==> src/rtl/pixel_clock_nco.sv <==
// pixel_clock_nco: phase-accumulator NCO producing a pixel clock, a per-period enable and a lock flag
module pixel_clock_nco #(
    parameter int               ACC_W       = 16,
    parameter int               NUM_MODES   = 4,
    parameter logic [ACC_W-1:0] INC_0       = 16'h4000,
    parameter logic [ACC_W-1:0] INC_1       = 16'h6666,
    parameter logic [ACC_W-1:0] INC_2       = 16'h8000,
    parameter logic [ACC_W-1:0] INC_3       = 16'h2000,
    parameter int               LOCK_CYCLES = 16
) (
    input  logic       clk_in,
    input  logic       reset,
    input  logic       en,
    input  logic [1:0] mode_sel,
    output logic       pixel_clk,
    output logic       pixel_ce,
    output logic       locked,
    output logic [1:0] active_mode,
    output logic       mode_err
);
    localparam int CNT_W = $clog2(LOCK_CYCLES + 1);
    typedef enum logic [1:0] {IDLE, SETTLE, LOCKED} state_t;
    state_t           state;
    logic [ACC_W-1:0] acc;
    logic [ACC_W-1:0] inc;
    logic [ACC_W-1:0] new_inc;
    logic [ACC_W:0]   sum;
    logic [CNT_W-1:0] lock_cnt;
    logic [1:0]       eff_mode;
    logic             illegal;
    logic             lock_done;
    assign pixel_clk = acc[ACC_W-1];
    // Out-of-range presets fall back to mode 0; the accumulator sum carries the wrap bit
    always_comb begin
        illegal   = int'(mode_sel) >= NUM_MODES;
        eff_mode  = illegal ? 2'd0 : mode_sel;
        new_inc   = eff_mode == 2'd0 ? INC_0 :
                    eff_mode == 2'd1 ? INC_1 :
                    eff_mode == 2'd2 ? INC_2 : INC_3;
        sum       = {1'b0, acc} + {1'b0, inc};
        lock_done = lock_cnt == CNT_W'(LOCK_CYCLES - 1);
    end
    // Control FSM and NCO datapath: stop on en low, (re)enter SETTLE on start or rate change, else run
    always_ff @(posedge clk_in or posedge reset) begin
        if (reset) begin
            state       <= IDLE;
            acc         <= '0;
            inc         <= '0;
            lock_cnt    <= '0;
            pixel_ce    <= 1'b0;
            locked      <= 1'b0;
            active_mode <= 2'd0;
            mode_err    <= 1'b0;
        end else begin
            if (en && illegal)
                mode_err <= 1'b1;
            if (!en) begin
                state    <= IDLE;
                acc      <= '0;
                lock_cnt <= '0;
                pixel_ce <= 1'b0;
                locked   <= 1'b0;
            end else if (state == IDLE || eff_mode != active_mode) begin
                state       <= SETTLE;
                acc         <= '0;
                inc         <= new_inc;
                active_mode <= eff_mode;
                lock_cnt    <= '0;
                pixel_ce    <= 1'b0;
                locked      <= 1'b0;
            end else begin
                acc      <= sum[ACC_W-1:0];
                pixel_ce <= sum[ACC_W];
                if (state == SETTLE) begin
                    lock_cnt <= lock_cnt + 1'b1;
                    if (lock_done) begin
                        state  <= LOCKED;
                        locked <= 1'b1;
                    end
                end
            end
        end
    end
endmodule
==> config.mk <==
export PLATFORM = ihp-sg13g2
export DESIGN_NAME = pixel_clock_nco
export DESIGN_NICKNAME = d
export VERILOG_FILES = /design/src/rtl/pixel_clock_nco.sv
export SDC_FILE = /design/constraint.sdc
export NUM_CORES = 1
export LEC_CHECK = 0
export ABC_AREA = 1
export CORE_MARGIN = 24
export CORE_UTILIZATION = 30
export DETAILED_ROUTE_END_ITERATION = 16
export DONT_BUFFER_PORTS = 1
export HOLD_SLACK_MARGIN = 0.15
export PLACE_DENSITY_LB_ADDON = 0.05
export RECOVER_POWER = 50
export SLEW_MARGIN = 5
export SYNTH_ARGS = -nofsm -noshare
export SYNTH_HDL_FRONTEND = slang
export SYNTH_SLANG_ARGS = --single-unit
==> constraint.sdc <==
create_clock -name clk_in -period 1.9 [get_ports clk_in]
set_input_delay 0.095 -clock clk_in [delete_from_list [all_inputs] [get_ports clk_in]]
set_output_delay 0.095 -clock clk_in [all_outputs]
set_load 0.01 [all_outputs]
* Yosys cells after proc, flatten, opt, wreduce, memory -nomap -nowiden *
Cells that the tools add are included.

word-level totals
  bits of input ports = 5
  flip-flop bits (word level) = 43
  logic and storage cells = 39
  output and inout port bits = 6

operators by class
  reductions and logical operators = 5
  add/sub/neg operators = 2
  equal/unequal tests = 7
  multiplexer cells = 18

operators with widths
  kind                                                                     count
  16-bit two-way mux                                                       5
  16-bit by 16-bit adder with 17-bit output                                1
  5-bit two-way mux                                                        3
  2-bit two-way mux                                                        4
  1-bit two-way mux                                                        6
  3-bit by 1-bit inequality test with 1-bit output, second input constant  2
  5-bit by 1-bit adder with 5-bit output, second input constant            1
  5-bit by 4-bit equality test with 1-bit output, second input constant    1
  2-bit by 1-bit equality test with 1-bit output, second input constant    2
  2-bit zero test                                                          2
  2-bit AND reduction                                                      2
  2-bit equality test, second input constant                               1
  2-bit inequality test                                                    1
  1-bit logical OR                                                         1

* Longest topological paths before layout *
Gate-level depths: netlist of the first run.

  word-level depth = 5
  depth in mapped cells = 11
  depth with buffers taken out = 11

* Worst setup path after synthesis of the first run *
OpenSTA, ideal clock, no wires.

  path type = register -> register
  start point = register inc[10]
  end point = register pixel_ce
  path buffers = 1
  required time = 1.774 ns
  stages on the path, launching flop included = 11
  arrival = 0.964 ns
  setup slack = 0.810 ns
  path through = dfrbpq_1 -> buf_8 -> xor2_1 -> nand3_1 -> nand2_2 -> nand2_2 -> nand2_2 -> nand2_2 -> nand2_2 -> nand3_1 -> a21oi_1

on the way
  word-level cells in the longest chain between the ends = 3

RTL lines
  what                                       line  text
  start: declaration                         25    logic [ACC_W-1:0] inc;
  start signal: assignment                   66    inc <= new_inc;
  16-bit by 16-bit adder with 17-bit output  40    sum = {1'b0, acc} + {1'b0, inc};
  1-bit two-way mux                          63    end else if (state == IDLE || eff_mode != active_mode) begin
  1-bit two-way mux                          57    if (!en) begin
  end signal: assignment                     73    pixel_ce <= sum[ACC_W];
  end: declaration                           16    output logic pixel_ce,

Every way passes these cells.
A chain may end at the register's enable or synchronous reset.

* Worst setup path in the final report of the first run *
  start point = register active_mode[0]
  end point = register acc[6]

on the way
  word-level cells in the longest chain between the ends = 4

RTL lines
  what                      line  text
  start: declaration        18    output logic [1:0] active_mode,
  start signal: assignment  67    active_mode <= eff_mode;
  2-bit inequality test     63
  1-bit logical OR          63
  16-bit two-way mux        63
  16-bit two-way mux        57
  end signal: assignment    72    acc <= sum[ACC_W-1:0];
  end: declaration          24    logic [ACC_W-1:0] acc;

Every way passes these cells.

==> impl_metrics.env, run 1 <==
export IMPL_status="completed"
export IMPL_drv_cap=0
export IMPL_tap_cells=0
export IMPL_setup_viol=0
export IMPL_antenna_found_initial=0
export IMPL_ctsHtreeMaxLevel=2
export IMPL_yosysUniqueCellTypes=21
export IMPL_area_growth_pct=6.69
export IMPL_num_nets_final=174
export IMPL_min_period_over_period_pct=69.7
export IMPL_die_x_um=139
export IMPL_fill_cells=526
export IMPL_hp_start="mode_sel[0]"
export IMPL_drv_fanout=0
export IMPL_grt_pass1_wl_um=6070
export IMPL_hold_end="acc[8]"
export IMPL_top_layer="Metal4"
export IMPL_synth_compound_area_share_pct=10.1
export IMPL_synthCells=153
export IMPL_wl_per_cell_um=22.0
export IMPL_synthesis_area_mm2=0.00250
export IMPL_cts_clk_slew_worst_paths_ns=0.05
export IMPL_syn_avg_cell_area_um2=16.3
export IMPL_dieArea_mm2=0.0194
export IMPL_cts_buffer_depth=2
export IMPL_report_final_slew_viol_count=0
export IMPL_gp_congestion=0.464
export IMPL_ff2ff_path_depth=7
export IMPL_io_pins=11
export IMPL_cts_sinks=28
export IMPL_finalCriticalPeriod_ns=1.32
export IMPL_grt_pass1_vias=1029
export IMPL_max_slew_margin_pct=90.7
export IMPL_ff2ff_setup_slack_ns=0.58
export IMPL_hold_viol_final=0
export IMPL_skew_ns=0.00243
export IMPL_metal3_length_um=1760
export IMPL_power_per_cell_area_mw_per_mm2=441
export IMPL_clk_latency_ns=0.19
export IMPL_path_class="flip-flop to flip-flop"
export IMPL_power_leakage_nw=337
export IMPL_muxShareOfSynthArea_pct=0
export IMPL_wl_metal4_um=28
export IMPL_start_kind="flip-flop"
export IMPL_detail_route_antenna_nets=0
export IMPL_end_kind="flip-flop"
export IMPL_ys_ff_latch=28
export IMPL_grtUsageTotal_pct=2.83
export IMPL_hold_path_class="input port to flip-flop"
export IMPL_core_area_mm2=0.00793
export IMPL_start_util_pct=31.5
export IMPL_yosys_warnings=1
export IMPL_synth_fp_nets=158
export IMPL_rows=23
export IMPL_synth_comb_area_leader="simple AND/OR/NAND/NOR gates"
export IMPL_wl_metal2_um=1880
export IMPL_worst_ep_required_time_ns=1.97
export IMPL_tns_ns=0
export IMPL_grt_max_degree=9
export IMPL_die_h_um=139
export IMPL_ir_worst_vdd_v=0.00270
export IMPL_synthSimpleGateAreaFrac_pct=22.5
export IMPL_ys_seq_area_share_pct=54.9
export IMPL_cts_inserted_buffers=5
export IMPL_synth_xor_area_share_pct=5.81
export IMPL_crit_fanout=7
export IMPL_drc_errors=0
export IMPL_cts_tree="built"
export IMPL_via_per_inst=6.03
export IMPL_via_count=1007
export IMPL_drt_pass1_iterations=4
export IMPL_drive_above_1_share_pct=7.78
export IMPL_drtIter0Drc=31
export IMPL_drt_total_wl_um=3670
export IMPL_stdcell_count=167
export IMPL_max_freq_mhz=755
export IMPL_tightest_slew_ns=0.234
export IMPL_cts_root_buf="buf_4"
export IMPL_antenna_cells=0
export IMPL_dp_hpwl_um=2820
export IMPL_dp_cells=157
export IMPL_r2r_start="active_mode[0]"
export IMPL_worstPathArrival_ns=1.39
export IMPL_overflow=0
export IMPL_rsz0062_at_grt="false"
export IMPL_cts_setup_buffers=0
export IMPL_port_buffers=0
export IMPL_r2r_end="acc[6]"
export IMPL_whs_path_depth=5
[metrics by stage]
step / area [um^2] / util (%) / worst slack, ns / hold slack (ns) / power [W]
final: 2660 / 33.6 / 0.575 / 0.211 / 0.00118
after global routing: 2660 / 33.6 / 0.383 / 0.235 / 0.00123
after CTS: 2660 / 33.6 / 0.535 / 0.208 / 0.00119
after detailed placement: 2510 / 31.6 / 0.545 / 0.210 / 0.000965
after global placement: 2510 / 31.6 / 0.570 / 0.209 / 0.000965
after floorplan: 2500 / - / 0.810 / 0.196 / 0.000945
[worst max-delay path by stage]
stage                to            from
2_1_floorplan  pixel_ce         inc[10]
3_3_place_gp     acc[4]  active_mode[0]
3_5_place_dp     acc[6]  active_mode[0]
4_1_cts          acc[6]  active_mode[0]
5_1_grt          acc[4]  active_mode[0]
6_report         acc[6]  active_mode[0]
[synthesized netlist by cell type]
master	count	share of area (%)
inv_1	21	4.6
a21o_1	3	1.5
nor3_1	12	4.4
nor3_2	1	0.65
buf_1	3	0.87
tielo	1	0.29
xnor2_1	2	1.2
o21ai_1	10	3.6
a21oi_1	10	3.6
nand2_1	14	4.1
buf_8	1	0.94
nand2_2	5	2.2
nor2_1	15	4.4
nor2b_2	2	1.0
a22oi_1	3	1.3
nand3_1	4	1.5
xor2_1	8	4.7
nor2b_1	3	1.1
dfrbpq_1	28	55
nand2b_1	2	0.73
and3_1	5	2.5
[state kept, by name (all words and copies together) (netlist names)]
signal,flops
lock_cnt,5
locked,1
inc,3
active_mode,2
acc,15
state,1
pixel_ce,1
[cell families (layout without fill, tap and decap cells)]
logic type,Yosys count,count (layout)
and+or+nand+nor,63,63
DFF,28,28
AOI/OAI and AO/OA,26,26
buffers and inverters,25,39
xor gates and xnor gates,10,10
other,1,1
[routing by layer]
metal	track usage, %	vias to the layer above
Metal1	-	544
Metal4	0	0
Metal2	6.60	459
Metal3	4.90	4
Metal5	0	-
[report_power, final]
| group | total, W | internal (W) | switching (W) |
|---|---|---|---|
| clock network | 0.000216 | 0.0000974 | 0.000119 |
| registers | 0.000852 | 0.000831 | 0.0000204 |
| logic | 0.000107 | 0.0000455 | 0.0000614 |
| total | 0.00118 | 0.000974 | 0.000201 |
[layout make-up]
type / count / area, um^2 / area share [%]
Sequential cell: 28 / 1370 / 51.5
Multi-Input combinational cell: 99 / 958 / 36.0
Timing Repair Buffer: 13 / 140 / 5.25
Inverter: 21 / 114 / 4.29
Clock buffer: 5 / 72.6 / 2.72
Tie cell: 1 / 7.26 / 0.272
[layout by cell type (no fill, tap or decap)]
master	instances
dfrbpq_1	28
inv_1	21
nor2_1	15
nand2_1	14
nor3_1	12
o21ai_1	10
a21oi_1	10
xor2_1	8
buf_1	8
and3_1	5
nand2_2	5
buf_4	5
dlygate4sd3_1	5
nand3_1	4
a22oi_1	3
a21o_1	3
nor2b_1	3
nand2b_1	2
nor2b_2	2
xnor2_1	2
nor3_2	1
tielo	1
[what timing repair did]
action / in CTS / in global routing
setup endpoints to repair: 0 / 0
endpoints found under the hold margin: 14 / 0
hold buffers: 5 / 0
gates resized for setup: 0 / 0
[critical path, stage by stage (launching register included)]
cell and delay, ns:
dfrbpq_1 0.28, inv_1 0.06, a22oi_1 0.09, nand3_1 0.15
nor2b_2 0.19, inv_1 0.17, buf_1 0.16, nor3_1 0.11
(Power assumes the default switching activity.)
==> run 2: changes to the inputs <==
--- a/config.mk
+++ b/config.mk
@@ -5,7 +5,7 @@
 export SDC_FILE = /design/constraint.sdc
 export NUM_CORES = 1
 export LEC_CHECK = 0
-export ABC_AREA = 1
+export ABC_AREA = 0
 export CORE_MARGIN = 24
 export CORE_UTILIZATION = 30
 export DETAILED_ROUTE_END_ITERATION = 16
==> constraint.sdc (replaced) <==
create_clock -name clk_in -period 1.26 [get_ports clk_in]
set_input_delay 0.063 -clock clk_in [delete_from_list [all_inputs] [get_ports clk_in]]
set_output_delay 0.063 -clock clk_in [all_outputs]
set_load 0.01 [all_outputs]
==> run 2 against run 1 <==
Effect of this change:
- routed wire length up 29%
- via count up 13%
- non-clock buffer count up 9
- critical endpoint is now acc[15]
==> impl_metrics.env, run 2 <==
export IMPL_status="completed"
export IMPL_die_h_um=144
export IMPL_tns_ns=0
export IMPL_die_x_um=144
export IMPL_dp_cells=173
export IMPL_wl_metal4_um=70
export IMPL_worst_ep_required_time_ns=1.34
export IMPL_ys_ff_latch=28
export IMPL_antenna_found_initial=0
export IMPL_ys_flop_type="dfrbpq_1"
export IMPL_final_cell_mix="dfrbpq_1 (28), nor2_1 (22), buf_1 (17)"
export IMPL_cts_clk_slew_worst_paths_ns=0.05
export IMPL_start_kind="flip-flop"
export IMPL_top_regs="acc: 15 flops, lock_cnt: 5 flops, inc: 3 flops"
export IMPL_cts_tree="built"
export IMPL_max_freq_mhz=861
export IMPL_cts_inserted_buffers=5
export IMPL_power_leakage_nw=365
export IMPL_synth_common_cells="dfrbpq_1 (28), nor2_1 (22), nand2_1 (15)"
export IMPL_fill_cells=575
export IMPL_max_slew_margin_pct=87.7
export IMPL_synth_most_common_cell="dfrbpq_1"
export IMPL_gp_congestion=0.442
export IMPL_num_nets_final=191
export IMPL_setup_viol=0
export IMPL_drv_fanout=0
export IMPL_dp_hpwl_um=3570
export IMPL_crit_fanout=4
export IMPL_synth_fp_nets=169
export IMPL_synthCells=164
export IMPL_dieArea_mm2=0.0207
export IMPL_synthesis_area_mm2=0.00276
export IMPL_detail_route_antenna_nets=0
export IMPL_drt_total_wl_um=4720
export IMPL_largest_reg_flops=15
export IMPL_ctsHtreeMaxLevel=2
export IMPL_grt_pass1_wl_um=7460
export IMPL_area_growth_pct=6.63
export IMPL_largest_register="acc"
export IMPL_synth_top_cell_area_share_pct=49.6
export IMPL_hold_path_class="input port to flip-flop"
export IMPL_start_util_pct=31.9
export IMPL_yosys_area_top_type="dfrbpq_1"
export IMPL_report_final_slew_viol_count=0
export IMPL_ir_worst_vdd_v=0.00652
export IMPL_power_per_cell_area_mw_per_mm2=583
export IMPL_end_kind="flip-flop"
export IMPL_rows=24
export IMPL_core_area_mm2=0.00867
export IMPL_hold_worst_slack_ns=0.190
export IMPL_grt_max_degree=10
export IMPL_antenna_cells=0
export IMPL_grt_pass1_vias=1181
export IMPL_cts_sinks=28
export IMPL_drv_cap=0
export IMPL_port_buffers=0
export IMPL_tap_cells=0
export IMPL_io_pins=11
export IMPL_hold_viol_final=0
export IMPL_worstPathArrival_ns=1.24
export IMPL_overflow=0
export IMPL_via_per_inst=6.16
export IMPL_drive_above_1_share_pct=8.70
export IMPL_grtUsageTotal_pct=3.32
export IMPL_skew_ns=0.00267
export IMPL_tightest_slew_ns=0.308
export IMPL_final_common_cell="dfrbpq_1"
export IMPL_utilization_pct=34.0
export IMPL_syn_avg_cell_area_um2=16.8
export IMPL_ys_seq_area_share_pct=49.6
export IMPL_min_period_over_period_pct=92.1
export IMPL_cts_buffer_depth=2
export IMPL_synth_top_cells_by_area="dfrbpq_1 (50%), nor2_1 (5.8%), xnor2_1 (5.8%)"
export IMPL_via_count=1133
export IMPL_rsz0062_at_grt="false"
export IMPL_wl_per_cell_um=25.6
export IMPL_drtIter0Drc=35
export IMPL_cts_root_buf="buf_4"
export IMPL_drt_pass1_iterations=3
export IMPL_wl_metal2_um=2490
export IMPL_yosys_warnings=1
export IMPL_drc_errors=0
export IMPL_stdcell_count=184
export IMPL_clk_latency_ns=0.19
export IMPL_finalCriticalPeriod_ns=1.16
export IMPL_metal3_length_um=2160
export IMPL_path_class="flip-flop to flip-flop"
export IMPL_yosysUniqueCellTypes=31
==> run 2: changes by cell type in the layout (fill, tap and decap cells not counted), sizes merged, moves of 4 or more <==
cell	before	now
nor3	13	2
inv	21	9
mux2	0	4
nand4	0	4
nor2	15	23
xnor2	2	11
buf	13	24
==> run 2: area by class of cell <==
class	count	area, um^2	area share (%)
clock buffer	5	72.6	2.46
inverter	9	49.0	1.66
multi-input combinational	119	1260	42.6
sequential	28	1370	46.6
tie	1	7.26	0.246
timing repair buffer	22	191	6.47
==> run 2: timing repair <==
item	CTS	global route
hold buffers	3	0
gates resized for setup	0	1
setup buffers	0	2
endpoints found under the setup margin	0	19
endpoints found under the hold margin	13	0
==> run 2: routing by layer <==
metal,up-vias,GRT usage (%),part of all wire [%]
Metal3,6,5.65,46
Metal4,0,0.0913,1.5
Metal5,-,0,0
Metal1,612,-,-
Metal2,515,7.78,53
==> run 2: logic make-up after synthesis <==
family | count (synthesis) | share of synthesized area [%]
other | 1 | 0.263
muxes | 4 | 2.63
DFF | 28 | 49.6
AOI/OAI and AO/OA | 25 | 8.93
xor gates and xnor gates | 19 | 9.98
buffers and inverters | 16 | 4.66
and+or+nand+nor | 71 | 23.9
==> run 2: power by group <==
group	total (W)	internal [W]	switching [W]
sequential	0.00125	0.00123	0.0000196
clock	0.000333	0.000147	0.000186
combinational	0.000139	0.0000563	0.0000825
==> run 2: critical path, cell delays in order, from the launching register on <==
cell and delay, ns:
dfrbpq_1 0.23, nand2_1 0.11, nor4_2 0.13, a221oi_1 0.20
nor4_2 0.18, mux2_1 0.19
==> run 2: per-stage QoR <==
stage	area (um^2)	total power, W	setup slack [ns]
2_1_floorplan	2760	0.00136	0.222
3_3_place_gp	2800	0.00139	0.0754
3_5_place_dp	2800	0.00139	0.0363
4_1_cts	2920	0.00173	0.0149
5_1_grt	2950	0.00179	0.00584
6_report	2950	0.00172	0.0990
==> run 2: path summary, 6_finish.rpt <==
| check | startpoint | to | slack, ns | cells after the start |
|---|---|---|---|---|
| hold reg to reg | state[0] | state[0] | 0.32 | 2 |
| min in group asynchronous | reset | lock_cnt[4] | 0.27 | 2 |
| hold / removal | mode_sel[1] | acc[13] | 0.19 | 4 |
| setup / recovery | inc[10] | acc[15] | 0.1 | 5 |
| setup reg to reg | inc[10] | acc[15] | 0.1 | 5 |
| max in group asynchronous | reset | inc[14] | 0.90 | 2 |
==> run 3: changes to the inputs <==
--- a/config.mk
+++ b/config.mk
@@ -6,6 +6,7 @@
 export NUM_CORES = 1
 export LEC_CHECK = 0
 export ABC_AREA = 0
+export CORE_ASPECT_RATIO = 0.75
 export CORE_MARGIN = 24
 export CORE_UTILIZATION = 30
 export DETAILED_ROUTE_END_ITERATION = 16
@@ -13,6 +14,7 @@
 export HOLD_SLACK_MARGIN = 0.15
 export PLACE_DENSITY_LB_ADDON = 0.05
 export RECOVER_POWER = 50
+export SETUP_SLACK_MARGIN = 0.5
 export SLEW_MARGIN = 5
 export SYNTH_ARGS = -nofsm -noshare
 export SYNTH_HDL_FRONTEND = slang
==> run 3 against run 2 <==
Effect of this change:
- final area is 20% higher
- global-route usage is 0.097 points higher
- sequential share of layout area is 7.1 points lower
- highest routed layer unchanged
- register-to-register slack better by 0.08 ns
- total power is 6.0% higher
- sequential power hardly changed
- first-iteration DRC count is 20% higher
- die area is 0.46% higher
- routed wire length is 8.9% higher
- flip-flop and latch count stayed put
==> impl_metrics.env, run 3 (synthesis gave the netlist of run 2 again) <==
export IMPL_status="completed"
export IMPL_wl_metal2_um=2780
export IMPL_via_count=1250
export IMPL_via_per_inst=5.92
export IMPL_ctsHtreeMaxLevel=2
export IMPL_num_nets_final=215
export IMPL_switching_share_pct=17.6
export IMPL_tightest_slew_ns=0.249
export IMPL_drive_above_1_share_pct=37.0
export IMPL_finalCriticalPeriod_ns=1.09
export IMPL_grtUsagemetal4_pct=0.0858
export IMPL_cpMostUsedCell="nor4_2"
export IMPL_ff2ff_path_depth=5
export IMPL_crit_slowest_cell="dfrbpq_2"
export IMPL_power_per_cell_area_mw_per_mm2=515
export IMPL_hold_viol_final=0
export IMPL_metal2_usage_pct=8.43
export IMPL_power_leakage_nw=345
export IMPL_setup_viol=0
export IMPL_path_class="flip-flop to flip-flop"
export IMPL_largest_reg_flops=15
export IMPL_antenna_found_initial=0
export IMPL_antenna_cells=0
export IMPL_r2r_start="acc[7]"
export IMPL_ff2ff_setup_slack_ns=0.17
export IMPL_rsz0062_at_grt="true"
export IMPL_dieArea_mm2=0.0208
export IMPL_die_h_um=131
export IMPL_power_frac_comb_pct=10.8
export IMPL_p_switching_w=0.000320
export IMPL_report_final_slew_viol_count=0
export IMPL_slowest_delay_ns=0.20
export IMPL_top_regs="acc: 15 flops, lock_cnt: 5 flops, inc: 3 flops"
export IMPL_final_cell_mix="buf_1 (29), nor2_2 (16), dfrbpq_1 (14), dfrbpq_2 (14)"
export IMPL_wl_metal4_um=78
export IMPL_crit_fanout=3
export IMPL_die_x_um=159
export IMPL_tap_cells=0
export IMPL_largest_register="acc"
export IMPL_overflow=0
export IMPL_hold_path_class="input port to asynchronous set/reset pin"
export IMPL_cts_tree="built"
export IMPL_port_buffers=0
export IMPL_cts_clk_slew_worst_paths_ns=0.05
export IMPL_cts_sinks=28
export IMPL_area_growth_pct=28.0
export IMPL_cts_buffer_depth=2
export IMPL_cts_inserted_buffers=5
export IMPL_skew_ns=0.00169
export IMPL_drt_pass1_iterations=4
export IMPL_grt_busiest_layer="Metal2"
export IMPL_p_int_w=0.00150
export IMPL_cts_root_buf="buf_4"
export IMPL_wl_per_cell_um=24.3
export IMPL_core_area_mm2=0.00876
export IMPL_min_period_over_period_pct=86.1
export IMPL_end_kind="flip-flop"
export IMPL_r2r_end="acc[15]"
export IMPL_max_freq_mhz=922
export IMPL_tns_ns=0
export IMPL_drtIter0Drc=42
export IMPL_grt_pass1_wl_um=8210
export IMPL_max_slew_margin_pct=90.1
export IMPL_start_kind="flip-flop"
export IMPL_p_clk_share_pct=20.6
export IMPL_dp_cells=169
export IMPL_worstPathCellList="nand3_1, nor4_2, a221oi_1, nor4_2, mux2_1"
export IMPL_ir_worst_vdd_v=0.00543
export IMPL_worstPathArrival_ns=1.18
export IMPL_power_frac_seq_pct=68.5
export IMPL_dp_hpwl_um=3410
export IMPL_gp_congestion=0.442
export IMPL_clk_latency_ns=0.20
export IMPL_drv_fanout=0
export IMPL_metal3_length_um=2280
export IMPL_start_util_pct=31.5
export IMPL_final_common_cell="buf_1"
export IMPL_drt_total_wl_um=5140
export IMPL_rows=21
export IMPL_grt_pass1_vias=1332
export IMPL_grt_max_degree=10
export IMPL_metal3_usage_pct=5.50
export IMPL_grtUsageTotal_pct=3.42
export IMPL_io_pins=11
export IMPL_stdcell_count=211
export IMPL_worst_ep_required_time_ns=1.35
export IMPL_drc_errors=0
export IMPL_detail_route_antenna_nets=0
export IMPL_drv_cap=0
run 3: cell types whose count changed in the layout (fill, tap and decap cells not counted), sizes merged:
cell / before / now
buf: 24 / 51
run 3: worst max-delay path by stage:
stage	startpoint	end	slack (ns)	cells past startpoint
floorplan	acc[4]	acc[15]	0.24	6
global placement	acc[3]	acc[15]	0.09	5
detailed placement	acc[3]	acc[15]	0.11	5
CTS	acc[11]	acc[15]	0.21	5
global route	acc[7]	acc[15]	0.07	5
finish	acc[7]	acc[15]	0.17	5
run 3: power by group through the flow:
stage | logic [W] | registers (W) | clock network [W]
after CTS | 0.000175 | 0.00125 | 0.000392
after floorplan | 0.000102 | 0.00126 | 0
after detailed placement | 0.000125 | 0.00126 | 0
after global placement | 0.000124 | 0.00126 | 0
after global routing | 0.000218 | 0.00125 | 0.000430
final | 0.000197 | 0.00125 | 0.000376
run 3: critical path, delay by kind of cell (launching register included):
family	cells	cell delay, ns
multiplexers	1	0.18
AND/OR/NAND/NOR	3	0.43
AO/OA/AOI/OAI	1	0.16
flip-flops	1	0.20
run 3: routing by layer:
layer | share of wire (%) | vias to the layer above
Metal5 | 0 | -
Metal4 | 1.5 | 0
Metal3 | 44 | 8
Metal2 | 54 | 577
Metal1 | - | 665
run 3: area by class of cell:
cell class,instances,area [um^2]
Sequential cell,28,1400
Timing Repair Buffer,46,593
Multi-Input combinational cell,119,1400
Inverter,9,50.8
Tie cell,1,7.26
Clock buffer,8,94.3
Fill cell,544,5230
run 3: timing repair:
item                                    4_1_cts  5_1_grt
setup buffers                                18       12
pin swaps                                    23       11
hold buffers                                  3        0
endpoints found under the hold margin        28        0
endpoints found under the setup margin       26       28
resized for setup                            44       21
run 3: through the flow:
stage | utilization (%) | hold slack, ns | power, W | area (um^2) | setup WS [ns]
finish | 40.4 | 0.155 | 0.00182 | 3540 | 0.175
global route | 40.4 | 0.179 | 0.00189 | 3540 | 0.0685
CTS | 37.8 | 0.171 | 0.00181 | 3310 | 0.208
detailed placement | 31.8 | 0.149 | 0.00139 | 2790 | 0.114
global placement | 31.8 | 0.152 | 0.00139 | 2790 | 0.0942
floorplan | - | 0.145 | 0.00136 | 2780 | 0.239
